$ cat config.mk
export PLATFORM = asap7
export DESIGN_NAME = mc_controller
export DESIGN_NICKNAME = d
export VERILOG_FILES = /design/src/rtl/mc_controller.sv
export SDC_FILE = /design/constraint.sdc
export NUM_CORES = 1
export LEC_CHECK = 0
export CAP_MARGIN = 25
export CORE_AREA = 0.5 0.5 4.6 4.8
export CORNER = TC
export CTS_BUF_LIST = BUFx4_ASAP7_75t_R
export CTS_CLUSTER_DIAMETER = 15
export CTS_CLUSTER_SIZE = 28
export DETAILED_ROUTE_END_ITERATION = 10
export DIE_AREA = 0 0 5.1 5.3
export DONT_BUFFER_PORTS = 1
export MAX_ROUTING_LAYER = M5
export PLACE_DENSITY = 0.72
export SLEW_MARGIN = 20
export SYNTH_ARGS = -nofsm -noshare
export SYNTH_HDL_FRONTEND = slang
export SYNTH_SLANG_ARGS = --single-unit
$ cat constraint.sdc
# times in ps, capacitances in fF
create_clock -name clk -period 500 [get_ports clk]
set_input_delay 25 -clock clk [delete_from_list [all_inputs] [get_ports clk]]
set_output_delay 25 -clock clk [all_outputs]
set_load 2 [all_outputs]
$ cat src/rtl/mc_controller.sv
// Multicycle MIPS control FSM: Moore sequencer for a shared ALU/memory/regfile.
// Optional memory-stall handshake compiled in with MC_CONTROLLER_STALL_EN.
module mc_controller #(
  parameter int FETCH_ONLY_RESET = 1
) (
  input  logic       clk,
  input  logic       reset,
  input  logic [5:0] op,
  input  logic       zero,
  input  logic       memready,
  output logic       iord,
  output logic       memwrite,
  output logic       irwrite,
  output logic       regdst,
  output logic       memtoreg,
  output logic       regwrite,
  output logic       alusrca,
  output logic [1:0] alusrcb,
  output logic [1:0] aluop,
  output logic [1:0] pcsrc,
  output logic       pcen,
  output logic       illegal,
  output logic [3:0] state
);

  typedef enum logic [3:0] {
    S_FETCH   = 4'd0,
    S_DECODE  = 4'd1,
    S_MEMADR  = 4'd2,
    S_MEMRD   = 4'd3,
    S_MEMWB   = 4'd4,
    S_MEMWR   = 4'd5,
    S_RTYPEEX = 4'd6,
    S_RTYPEWB = 4'd7,
    S_BEQEX   = 4'd8,
    S_ADDIEX  = 4'd9,
    S_ADDIWB  = 4'd10,
    S_JEX     = 4'd11
  } state_t;

  localparam logic [5:0] OP_LW   = 6'b100011;
  localparam logic [5:0] OP_SW   = 6'b101011;
  localparam logic [5:0] OP_RTYP = 6'b000000;
  localparam logic [5:0] OP_BEQ  = 6'b000100;
  localparam logic [5:0] OP_ADDI = 6'b001000;
  localparam logic [5:0] OP_J    = 6'b000010;

  state_t r_state;
  state_t w_next;
  state_t w_dec;
  logic   w_ready;
  logic   w_gate;
  logic   w_pcwrite;
  logic   w_branch;
  logic   w_irwrite;
  logic   w_memwrite;
  logic   w_regwrite;
  logic   w_illegal;

`ifdef MC_CONTROLLER_STALL_EN
  assign w_ready = memready;
`else
  logic w_unused;
  assign w_unused = memready;
  assign w_ready  = 1'b1;
`endif

  // While reset is high the selects show the FETCH decode.
  assign w_dec  = reset ? S_FETCH : r_state;
  assign w_gate = (FETCH_ONLY_RESET != 0) && reset;
  assign state  = r_state;

  // State register with synchronous reset to FETCH.
  always_ff @(posedge clk) begin
    if (reset) r_state <= S_FETCH;
    else       r_state <= w_next;
  end

  // Next-state logic; memory states wait for memready when stalls exist.
  always_comb begin
    w_next = S_FETCH;
    case (r_state)
      S_FETCH:   w_next = w_ready ? S_DECODE : S_FETCH;
      S_DECODE: begin
        case (op)
          OP_LW, OP_SW: w_next = S_MEMADR;
          OP_RTYP:      w_next = S_RTYPEEX;
          OP_BEQ:       w_next = S_BEQEX;
          OP_ADDI:      w_next = S_ADDIEX;
          OP_J:         w_next = S_JEX;
          default:      w_next = S_FETCH;
        endcase
      end
      S_MEMADR:  w_next = (op == OP_LW) ? S_MEMRD : S_MEMWR;
      S_MEMRD:   w_next = w_ready ? S_MEMWB : S_MEMRD;
      S_MEMWB:   w_next = S_FETCH;
      S_MEMWR:   w_next = w_ready ? S_FETCH : S_MEMWR;
      S_RTYPEEX: w_next = S_RTYPEWB;
      S_RTYPEWB: w_next = S_FETCH;
      S_BEQEX:   w_next = S_FETCH;
      S_ADDIEX:  w_next = S_ADDIWB;
      S_ADDIWB:  w_next = S_FETCH;
      S_JEX:     w_next = S_FETCH;
      default:   w_next = S_FETCH;
    endcase
  end

  // Moore output decode of the (reset-adjusted) state.
  always_comb begin
    iord       = 1'b0;
    w_memwrite = 1'b0;
    w_irwrite  = 1'b0;
    regdst     = 1'b0;
    memtoreg   = 1'b0;
    w_regwrite = 1'b0;
    alusrca    = 1'b0;
    alusrcb    = 2'b00;
    aluop      = 2'b00;
    pcsrc      = 2'b00;
    w_pcwrite  = 1'b0;
    w_branch   = 1'b0;
    w_illegal  = 1'b0;
    case (w_dec)
      S_FETCH: begin
        alusrcb   = 2'b01;
        w_irwrite = w_ready;
        w_pcwrite = w_ready;
      end
      S_DECODE: begin
        alusrcb = 2'b11;
        case (op)
          OP_LW, OP_SW, OP_RTYP,
          OP_BEQ, OP_ADDI, OP_J: w_illegal = 1'b0;
          default:               w_illegal = 1'b1;
        endcase
      end
      S_MEMADR: begin
        alusrca = 1'b1;
        alusrcb = 2'b10;
      end
      S_MEMRD: iord = 1'b1;
      S_MEMWB: begin
        memtoreg   = 1'b1;
        w_regwrite = 1'b1;
      end
      S_MEMWR: begin
        iord       = 1'b1;
        w_memwrite = 1'b1;
      end
      S_RTYPEEX: begin
        alusrca = 1'b1;
        aluop   = 2'b10;
      end
      S_RTYPEWB: begin
        regdst     = 1'b1;
        w_regwrite = 1'b1;
      end
      S_BEQEX: begin
        alusrca  = 1'b1;
        aluop    = 2'b01;
        pcsrc    = 2'b01;
        w_branch = 1'b1;
      end
      S_ADDIEX: begin
        alusrca = 1'b1;
        alusrcb = 2'b10;
      end
      S_ADDIWB: w_regwrite = 1'b1;
      S_JEX: begin
        pcsrc     = 2'b10;
        w_pcwrite = 1'b1;
      end
      default: begin
        iord = 1'b0;
      end
    endcase
  end

  assign irwrite  = w_irwrite  & ~w_gate;
  assign memwrite = w_memwrite & ~w_gate;
  assign regwrite = w_regwrite & ~w_gate;
  assign illegal  = w_illegal  & ~w_gate;
  assign pcen     = (w_pcwrite | (w_branch & zero)) & ~w_gate;

endmodule

; Word level (Yosys, flattened, before mapping)
; Index checks and enable logic that the tools add are counted.
[totals]
ff_bits = 4
latchBits = 0
ram_bits = 0
mem_bits_ro = 0
in_bits = 10
output_inout_bits = 19
word_cells = 58
mem_count = 0
[op_classes]
addsub = 0
n_mul = 0
div = 0
magnitude_cmp = 0
eq_ne = 21
n_shift = 0
muxes = 18
n_bitwise = 8
n_reduce_logical = 10
[ops]
columns = cell, count
row1 = case mux 4 bit (6 select lines), 1
row2 = "equality test 4 x 3 -> 1 bit, second input constant", 5
row3 = "equality test 4 bit, second input constant", 5
row4 = case mux 4 bit (5 select lines), 1
row5 = "equality test 4 x 2 -> 1 bit, second input constant", 4
row6 = "equality test 6 bit, second input constant", 2
row7 = 2-to-1 mux 1 bit, 11
row8 = "equality test 4 x 1 -> 1 bit, second input constant", 2
row9 = zero test 4 bit, 2
row10 = case mux 2 bit (2 select lines), 2
row11 = OR reduction 2 bit, 4
row12 = bitwise AND 1 bit, 6
row13 = "equality test 6 x 2 -> 1 bit, second input constant", 1
row14 = "equality test 6 x 3 -> 1 bit, second input constant", 1
row15 = "equality test 6 x 4 -> 1 bit, second input constant", 1
row16 = zero test 6 bit, 1
row17 = case mux 2 bit (3 select lines), 1
row18 = OR reduction 6 bit, 1
row19 = 2-to-1 mux 4 bit, 1
row20 = OR reduction 4 bit, 1
row21 = 2-to-1 mux 3 bit, 1
row22 = OR reduction 3 bit, 1
row23 = NOT 1 bit, 1
row24 = bitwise OR 1 bit, 1

; Logic depth before layout (Yosys ltp)
; Gate-level depths: netlist of the first run.
[logic_depth]
word_depth = 6
depth_mapped = 5
ltp_nobuf = 4

; Worst setup path before layout of the first run
; OpenSTA, ideal clock, no wires.
[synth_path]
path_kind = reg-to-reg
start = register r_state[3], in the netlist state[3]
end = register r_state[1], in the netlist state[1]
setup_ps = 20.1
t_arrival_ps = 177.7
required_ps = 479.9
path_slack_ps = 302.2
stages_incl_launch_ff = 5
path_buffers = 0
synth_period_minus_slack_ps = 197.8
cell_sequence = DFFHQNx1 > AND2x2 > AND3x1 > AO33x2 > OA211x2
[synth_via]
elab_chain_len = 2
word_cells_on_any_way = 7
cone_classes = eq/ne: 5 / mux: 1 / reduce/logical: 1
[synth_rtl]
columns = item, line_no
row1 = "start, declared", 48  ; state_t r_state;
row2 = "start signal, assigned", 76  ; else r_state <= w_next;
row3 = equality test 4 x 1 -> 1 bit (tied with other cells), 82  ; case (r_state)
row4 = case mux 4 bit (6 select lines) (*), 82
; Mark *: on every way between the ends. The rest lies on a longest branch, timed or not.
; A chain may end at the register's enable or synchronous reset.

; Worst setup path after layout of the first run
[layout_path]
start = register r_state[3], in the netlist state[3]
end = output port pcen
[layout_via]
elab_chain_len = 6
word_cells_on_any_way = 10
cone_classes = eq/ne: 2 / mux: 3 / bitwise: 3 / reduce/logical: 2
[layout_rtl]
columns = item, line_no
row1 = 2-to-1 mux 4 bit (*), 69  ; assign w_dec = reset ? S_FETCH : r_state;
row2 = equality test 4 bit / zero test 4 bit (equally long branches), 123  ; case (w_dec)
row3 = OR reduction 2 bit (no source line) / 2-to-1 mux 1 bit (equally long branches), --
row4 = 2-to-1 mux 1 bit / bitwise AND 1 bit (equally long branches), "123, 183"
row5 = bitwise OR 1 bit (*), 183  ; assign pcen = (w_pcwrite | (w_branch & zero)) & ~w_gate;
row6 = bitwise AND 1 bit (*), 183
row7 = "end, declared", 21  ; output logic pcen,
; Marked as above.

==> reports/qor.yml, run 1 <==
place:
  dp_cells: 100
  routabilityCongestion: 0.578
  dp_hpwl_um: 123
  io_buffer_count: 0
  placement.cell_area_um2: 8.91
hold_path:
  hold_path.class: "in2reg"
  hold_start: "op[0]"
sta:
  drv_slew: 0
  holdWs_ps: 11.1
  fin_skew_ps: 0.812
  rsz0062_at_grt: "no"
  fin_tns_setup_ps: 0
  worst_pin_slew_ps: 113
  finalSetupViolations: 0
  max_freq_mhz: 3410
  period_needed_ps: 293
  post-route-period-util_pct: 58.6
  relSlewSlack_pct: 64.8
  final-hold-violation-count: 0
logic_synthesis:
  syn_avg_cell_area_um2: 0.114
  yosys_warnings: 1
  synthCells: 77
  synth_top_area_share_pct: 13.2
  synth-main-ff-cell: "DFFHQNx1"
  mappedNetlistArea_um2: 8.81
  yosys.area_share.simple_pct: 42.5
  ys_seq_area_share_pct: 13.2
  synth_compound_area_share_pct: 22.8
  synth_fa_ha_area_share_pct: 0
  synth_area_leaders: "DFFHQNx1 13%, AO21x1 7.9%, AND4x1 7.0%"
  synth_xor_area_share_pct: 7.62
  synth_most_common_cell: "AO21x1"
  synth_commonest_cells: "8 x AO21x1, 6 x AND3x1, 6 x AND4x1"
  synth_cell_types: 33
  synth_top_area_cell: "DFFHQNx1"
  async_flop_share_pct: 0
  synth_comb_area_leader: "simple AND/OR/NAND/NOR gates"
  synth_nets: 87
  yosys_register_bits: 4
cts:
  clock_latency_ps: 44
  cts_setup_buffers: 0
  clock-sinks: 4
  h-tree-depth: 1
  clk_pin_slew_ps: 10
  root_buffer: "BUFx4"
  numCtsBuffers: 3
  cts_buffer_depth: 2
  cts_tree: "done"
pwr:
  p_leak_nw: 8.45
  max-vdd-ir-drop_v: 0.00152
  power_density_nw_per_um2: 3630
run_status:
  status: "completed"
final_layout:
  layout.nets: 87
  diodes: 0
  drive_gt1_share_pct: 40.0
  instances_no_fill: 105
  final_util_pct: 57.1
  largest_reg_flops: 4
  design_area_um2: 9.36
  syn2layout_area_growth_pct: 6.30
global_route:
  grt_usage_pct: 11.2
  overflow: 0
  grt_pass1_wl_um: 279
  grt_max_degree: 16
  grt_pass1_vias: 697
route:
  wirelength_um: 172
  drc: 0
  firstDrtPassIters: 2
  routedWlPerCell_um: 1.64
  vias: 727
  ant_nets: 0
  routed_via_density: 6.92
  drt-initial-drc-count: 8
floorplanning:
  ios: 29
  core-area_um2: 16.4
  die_h_um: 5.30
  dieArea_um2: 27.0
  chipWidth_um: 5.10
  rows: 15
  initial_utilization_pct: 53.7
critical_path:
  r2r_start: "state[3]$_SDFF_PP0_"
  startpoint_type: "flop"
  cp-end-kind: "output port"
  required_ps: 475
  slowest_delay_ps: 92
  path_class: "reg2out"
  cp_cell_sequence: "INVx2 > AND2x4 > AND4x2 > AO21x1"
  path_max_fanout: 15
  crit_start: "state[3]$_SDFF_PP0_"
  cp_slowest_cell: "DFFHQNx1"
  crit_arrival_ps: 268
run:
  maxCapViolations: 0
placed cells by master (no fill, tap or decap), drive strengths merged:
| cell | instances |
|---|---|
| AO22 | 2 |
| AO33 | 1 |
| AND4 | 8 |
| NAND2 | 2 |
| NAND3 | 1 |
| AO32 | 1 |
| AND3 | 6 |
| INV | 7 |
| XOR2 | 3 |
| OR3 | 1 |
| AOI21 | 2 |
| OR4 | 5 |
| NOR2 | 3 |
| OA21 | 3 |
| AND2 | 7 |
| AND5 | 2 |
| BUF | 5 |
| OR2 | 1 |
| XNOR2 | 1 |
| OA211 | 2 |
| AO21 | 8 |
| DFFHQN | 4 |
power breakdown:
group / internal (W) / leakage [nW] / switching, W / total (W)
clock network: 0.0000106 / 0.358 / 0.00000404 / 0.0000147
registers: 0.00000996 / 0.886 / 0.000000960 / 0.0000109
logic: 0.00000436 / 7.21 / 0.00000398 / 0.00000835
layout make-up:
class	instances	area [um2]
fill	103	7.04
multi-input combinational	59	6.43
sequential	4	1.17
tap	30	0.875
inverter	7	0.437
clock buffer	3	0.306
timing repair buffer	2	0.146
repair_timing:
item,CTS,global route
hold buffers,2,0
gates resized for setup,0,0
endpoints found under the hold margin,1,0
logic make-up (layout without fill, tap and decap cells):
kind of cell	after synthesis	count (layout)
simple gates	36	36
buf+inv	14	12
flops	4	4
xor+xnor	4	4
compound gates	19	19
critical path, delay by kind of cell (launching register included):
| family | cells | cell delay [ps] |
|---|---|---|
| buffers and inverters | 1 | 33 |
| flip-flops | 1 | 92 |
| AND/OR/NAND/NOR | 2 | 70 |
| AO/OA/AOI/OAI | 1 | 25 |
worst paths after layout:
check,endpoint,slack [ps],depth (start not counted)
min reg2reg,state[0]$_SDFF_PP0_,106,2
max,pcen,207,4
min,state[3]$_SDFF_PP0_,11,3
max reg2reg,state[1]$_SDFF_PP0_,256,4
stage by stage:
stage          total power, W  setup WS [ps]
4_1_cts             0.0000340            209
3_3_place_gp        0.0000192            258
2_1_floorplan       0.0000201            302
3_5_place_dp        0.0000193            257
6_report            0.0000340            207
5_1_grt             0.0000350            201
layer usage:
layer  share of wire, %  routed length (um)  track usage, %
M5                  7.0                  12            4.66
M4                   10                  18            4.25
M7                    0                   0               -
M3                   44                  75            14.1
M2                   38                  66            20.0
M6                    0                   0               -
No activity file was read; power rests on OpenSTA's default activity.
==> run 2: changes to the inputs <==
==> constraint.sdc (replaced) <==
# times in ps, capacitances in fF
create_clock -name clk -period 300 [get_ports clk]
set_input_delay 15 -clock clk [delete_from_list [all_inputs] [get_ports clk]]
set_output_delay 15 -clock clk [all_outputs]
set_load 2 [all_outputs]
==> reports/qor.yml, run 2 (synthesis gave the netlist of run 1 again) <==
sta:
  fin_skew_ps: 0.654  # -0.158 ps
  finalSetupViolations: 0  # unchanged
  drv_slew: 0  # unchanged
  max_freq_mhz: 3840
  final-hold-violation-count: 0  # unchanged
  rsz0062_at_grt: "no"
  worst_pin_slew_ps: 90.2  # -22.5 ps
  relSlewSlack_pct: 71.8  # +7.0 points
  post-route-period-util_pct: 86.9
  fin_tns_setup_ps: 0  # unchanged
  holdWs_ps: 1.04  # -10.0 ps
  period_needed_ps: 261
pwr:
  power_density_nw_per_um2: 5890  # +62%
  p_sw_share_pct: 26.0  # -0.50 points
  max-vdd-ir-drop_v: 0.00219  # +45%
  p_int_w: 0.0000419  # +68%
  pwr-share-comb_pct: 25.7  # +1.1 points
  p_leak_nw: 8.96  # +6.1%
  p_sw_w: 0.0000147  # +63%
  p_seq_share_pct: 31.7  # -0.5 points
  p_clk_share_pct: 42.5  # -0.8 points
critical_path:
  cp-end-kind: "output port"
  crit_buf_inv: 1  # unchanged
  cp_top_family: "flip-flops"
  path_class: "reg2out"
  slowest_delay_ps: 87  # -5 ps
  cp_cell_sequence: "INVx5 > AND2x4 > OR4x1 > AOI21x1"
  cp_slowest_cell: "DFFHQNx1"
  path_max_fanout: 9  # -6
  required_ps: 285  # -190 ps
  startpoint_type: "flop"
  crit_arrival_ps: 246  # -22 ps
floorplanning:
  chipWidth_um: 5.10  # unchanged
  dieArea_um2: 27.0  # unchanged
  die_h_um: 5.30  # unchanged
  rows: 15  # unchanged
  initial_utilization_pct: 53.7  # unchanged
  ios: 29  # unchanged
  core-area_um2: 16.4  # unchanged
place:
  placement.cell_area_um2: 9.08  # +2.0%
  io_buffer_count: 0  # unchanged
  dp_hpwl_um: 129  # +4.4%
  routabilityCongestion: 0.583  # +0.76%
final_layout:
  design_area_um2: 9.61  # +2.6%
  final_cell_mix: "8 x AO21x1, 6 x AND3x1, 6 x AND4x1"
  fill_cells: 99  # -3.9%
  largest_reg_flops: 4  # unchanged
  syn2layout_area_growth_pct: 9.11
  diodes: 0  # unchanged
  final_common_cell: "AO21x1"
  layout.nets: 90  # +3.4%
  drive_gt1_share_pct: 42.3  # +2.3 points
route:
  vias: 771  # +6.1%
  routed_via_density: 7.14  # +3.1%
  routedWlPerCell_um: 1.60  # -2.2%
  drc: 0  # unchanged
  ant_nets: 0  # unchanged
  firstDrtPassIters: 2  # unchanged
  drt-initial-drc-count: 11  # +3
  wirelength_um: 173  # +0.58%
cts:
  postCtsResizedCells: 0  # unchanged
  cts_setup_buffers: 0  # unchanged
  clock_latency_ps: 44  # about the same
  clock-sinks: 4  # unchanged
  clk_pin_slew_ps: 10  # about the same
  root_buffer: "BUFx4"
  cts_tree: "done"
  h-tree-depth: 1  # unchanged
  numCtsBuffers: 3  # unchanged
  cts_buffer_depth: 2  # unchanged
global_route:
  grt_pass1_vias: 735  # +5.5%
  grt_pass1_wl_um: 294  # +5.4%
  grt_usage_pct: 11.5  # +0.36 points
  grt_max_degree: 13  # -3
  overflow: 0  # unchanged
run_status:
  status: "completed"
hold_path:
  hold_path.class: "in2reg"
run:
  maxCapViolations: 0  # unchanged
[run 2: changes by cell type in the layout (fill, tap and decap cells not counted), sizes merged]
cell / before / now
BUF: 5 / 8
[run 2: path summary, 6_finish.rpt]
check,start,endpoint,slack (ps),cells after the start
min,op[0],state[3]$_SDFF_PP0_,1,3
max reg2reg,state[1]$_SDFF_PP0_,state[1]$_SDFF_PP0_,81,4
max,state[1]$_SDFF_PP0_,regwrite,39,4
min reg2reg,state[3]$_SDFF_PP0_,state[3]$_SDFF_PP0_,89,2
[run 2: power groups by stage]
stage	sequential, W	clock [W]	combinational (W)
4_1_cts	0.0000180	0.0000243	0.0000145
5_1_grt	0.0000180	0.0000255	0.0000151
3_3_place_gp	0.0000183	0	0.0000138
6_report	0.0000180	0.0000241	0.0000145
3_5_place_dp	0.0000183	0	0.0000139
2_1_floorplan	0.0000172	0	0.0000163
[run 2: per-layer routing]
| metal | vias to the layer above | global-route usage [%] | routed length, um |
|---|---|---|---|
| M7 | - | - | 0 |
| M6 | 0 | - | 0 |
| M5 | 0 | 4.49 | 14 |
| M4 | 23 | 4.42 | 16 |
| M3 | 61 | 14.1 | 72 |
| M2 | 403 | 21.4 | 69 |
| M1 | 284 | - | - |
[run 2: through the flow]
| step | utilization [%] | setup slack (ps) | instances | power (W) |
|---|---|---|---|---|
| floorplan | - | 102 | 77 | 0.0000335 |
| global placement | 55.4 | 82.5 | 102 | 0.0000321 |
| detailed placement | 55.4 | 83.2 | 102 | 0.0000322 |
| CTS | 58.6 | 39.8 | 108 | 0.0000568 |
| global route | 58.6 | 31.4 | 108 | 0.0000587 |
| finish | 58.6 | 39.4 | 108 | 0.0000566 |
[run 2: tightest hold or removal path, stage by stage]
cell and delay (ps):
OR4x1 15, AOI21x1 9, BUFx2 17
[run 2: cell type report]
class | count | area, um2 | area share [%]
Multi-Input combinational cell | 59 | 6.43 | 66.9
Timing Repair Buffer | 5 | 0.394 | 4.10
Inverter | 7 | 0.437 | 4.55
Sequential cell | 4 | 1.17 | 12.1
Tap cell | 30 | 0.875 | 9.10
Clock buffer | 3 | 0.306 | 3.19
[run 2: timing repair]
| action | 4_1_cts | 5_1_grt |
|---|---|---|
| setup endpoints to repair | 0 | 0 |
| hold endpoints to repair | 1 | 0 |
| hold buffers | 3 | 0 |
==> run 3: changes to the inputs <==
--- a/config.mk
+++ b/config.mk
@@ -6,16 +6,17 @@
 export NUM_CORES = 1
 export LEC_CHECK = 0
 export CAP_MARGIN = 25
-export CORE_AREA = 0.5 0.5 4.6 4.8
+export CORE_AREA = 1 1 5.1 5.3
 export CORNER = TC
 export CTS_BUF_LIST = BUFx4_ASAP7_75t_R
 export CTS_CLUSTER_DIAMETER = 15
 export CTS_CLUSTER_SIZE = 28
 export DETAILED_ROUTE_END_ITERATION = 10
-export DIE_AREA = 0 0 5.1 5.3
+export DIE_AREA = 0 0 6.1 6.3
 export DONT_BUFFER_PORTS = 1
 export MAX_ROUTING_LAYER = M5
 export PLACE_DENSITY = 0.72
+export RECOVER_POWER = 25
 export SLEW_MARGIN = 20
 export SYNTH_ARGS = -nofsm -noshare
 export SYNTH_HDL_FRONTEND = slang
==> reports/qor.yml, run 3 (synthesis gave the netlist of run 1 again) <==
cts:
  numCtsBuffers: 3  # unchanged
  clock_latency_ps: 44  # about the same
  postCtsResizedCells: 0  # unchanged
  cts_tree: "done"
  cts_setup_buffers: 0  # unchanged
  cts_buffer_depth: 2  # unchanged
  ctsHoldBuffers: 3  # unchanged
  root_buffer: "BUFx4"
  h-tree-depth: 1  # unchanged
  clock-sinks: 4  # unchanged
  clk_pin_slew_ps: 10  # about the same
route:
  ant_nets: 0  # unchanged
  routedWlPerCell_um: 1.74  # +8.7%
  wirelength_um: 188  # +8.7%
  vias: 705  # -8.6%
  drt-initial-drc-count: 7  # -4
  drc: 0  # unchanged
  routed_via_density: 6.53  # -8.6%
  firstDrtPassIters: 3  # +1
critical_path:
  crit_end: "pcen"
  r2r-end: "state[3]$_SDFF_PP0_"
  path_max_fanout: 7  # -2
  required_ps: 285  # about the same
  path_class: "reg2out"
  reg2regPathDepth: 5  # +1
  r2r_start: "state[1]$_SDFF_PP0_"
  reg2reg_setup_slack_ps: 82  # about the same
  crit_arrival_ps: 248  # +3 ps
  cp-end-kind: "output port"
  startpoint_type: "flop"
  crit_start: "state[3]$_SDFF_PP0_"
sta:
  drv_slew: 0  # unchanged
  rsz0062_at_grt: "no"
  final-hold-violation-count: 0  # unchanged
  finalSetupViolations: 0  # unchanged
  max_freq_mhz: 3800  # -1.1%
  fin_tns_setup_ps: 0  # unchanged
  holdWs_ps: 3.55  # +2.52 ps
  relSlewSlack_pct: 71.8  # about the same
  period_needed_ps: 263  # +2.80 ps
  fin_skew_ps: 0.721  # +0.0673 ps
  worst_pin_slew_ps: 90.3  # +0.0652 ps
  post-route-period-util_pct: 87.8  # +0.93 points
final_layout:
  final_common_cell: "AO21x1"
  final_cell_mix: "8 x AO21x1, 6 x AND3x1, 6 x AND4x1"
  diodes: 0  # unchanged
  layout.nets: 90  # unchanged
  largest_reg_flops: 4  # unchanged
  syn2layout_area_growth_pct: 8.78
  drive_gt1_share_pct: 41.0  # -1.3 points
  instances_no_fill: 108  # unchanged
pwr:
  p_leak_nw: 8.85  # -1.3%
  p_sw_share_pct: 26.0  # +0.067 points
  pwr-share-comb_pct: 25.7  # about the same
  power_density_nw_per_um2: 5910  # +0.34%
  p_seq_share_pct: 31.8  # about the same
  p_clk_share_pct: 42.6  # about the same
  max-vdd-ir-drop_v: 0.00192  # -12%
  p_int_w: 0.0000419  # about the same
  p_sw_w: 0.0000147  # +0.30%
place:
  dp_hpwl_um: 144  # +12%
  dp_cells: 102  # unchanged
  routabilityCongestion: 0.572  # -1.9%
  io_buffer_count: 0  # unchanged
global_route:
  grt_pass1_wl_um: 305  # +3.7%
  grt_max_degree: 13  # unchanged
  grt_usage_pct: 7.96  # -3.6 points
  grt_pass1_vias: 699  # -4.9%
  overflow: 0  # unchanged
floorplanning:
  die_h_um: 6.30  # +19%
  ios: 29  # unchanged
  initial_utilization_pct: 53.7  # unchanged
  rows: 15  # unchanged
  dieArea_um2: 38.4  # +42%
  core-area_um2: 16.4  # unchanged
  chipWidth_um: 6.10  # +20%
run:
  maxCapViolations: 0  # unchanged
hold_path:
  hold_start: "op[0]"
  hold_path.class: "in2reg"
run_status:
  status: "completed"
==> run 3: cell types whose count changed in the layout (fill, tap and decap cells not counted) <==
cell   change
BUFx2      +1
BUFx3      -1
INVx1      +1
INVx2      -1
==> run 3: worst min path at each step <==
stage                          endpoint  slack, ps  cells past startpoint
floorplan           state[3]$_SDFF_PP0_         26                      2
detailed placement  state[3]$_SDFF_PP0_         27                      2
CTS                 state[3]$_SDFF_PP0_        0.6                      3
global route        state[3]$_SDFF_PP0_          4                      3
finish              state[3]$_SDFF_PP0_          4                      3
global placement    state[3]$_SDFF_PP0_         27                      2
==> run 3: power groups by stage <==
| stage | combinational (W) | clock (W) | sequential, W |
|---|---|---|---|
| after floorplan | 0.0000163 | 0 | 0.0000172 |
| after global placement | 0.0000139 | 0 | 0.0000183 |
| after detailed placement | 0.0000140 | 0 | 0.0000183 |
| after CTS | 0.0000145 | 0.0000242 | 0.0000180 |
| after global routing | 0.0000152 | 0.0000253 | 0.0000180 |
| final | 0.0000145 | 0.0000241 | 0.0000180 |
==> run 3: layout make-up <==
type                            instances  area, um2
Multi-Input combinational cell         59       6.43
Timing Repair Buffer                    5      0.379
Clock buffer                            3      0.306
Inverter                                7      0.423
Fill cell                             104       6.82
Sequential cell                         4       1.17
Tap cell                               30      0.875
==> run 3: through the flow <==
| stage | instance area, um2 | total power (W) | utilization [%] | worst slack (ps) |
|---|---|---|---|---|
| finish | 9.58 | 0.0000566 | 58.4 | 36.6 |
| global placement | 9.08 | 0.0000322 | 55.4 | 82.3 |
| CTS | 9.61 | 0.0000567 | 58.6 | 38.4 |
| global route | 9.58 | 0.0000585 | 58.4 | 30.0 |
| detailed placement | 9.08 | 0.0000323 | 55.4 | 81.5 |
| floorplan | 8.81 | 0.0000335 | - | 102 |
==> run 3: per-layer routing <==
layer / share of wire (%) / wire (um) / up-vias / global-route usage, %
M2: 38 / 71 / 360 / 13.6
M3: 46 / 87 / 46 / 12.1
M7: 0 / 0 / - / -
M5: 5.3 / 10 / 0 / 0.762
M1: - / - / 285 / -
M4: 9.6 / 18 / 14 / 3.44
M6: 0 / 0 / 0 / -
==> run 3: critical path, cell delays in order, from the launching register on <==
cell,delay [ps]
DFFHQNx1,71
INVx1,37
AND2x4,28
AND4x2,42
AO21x1,25
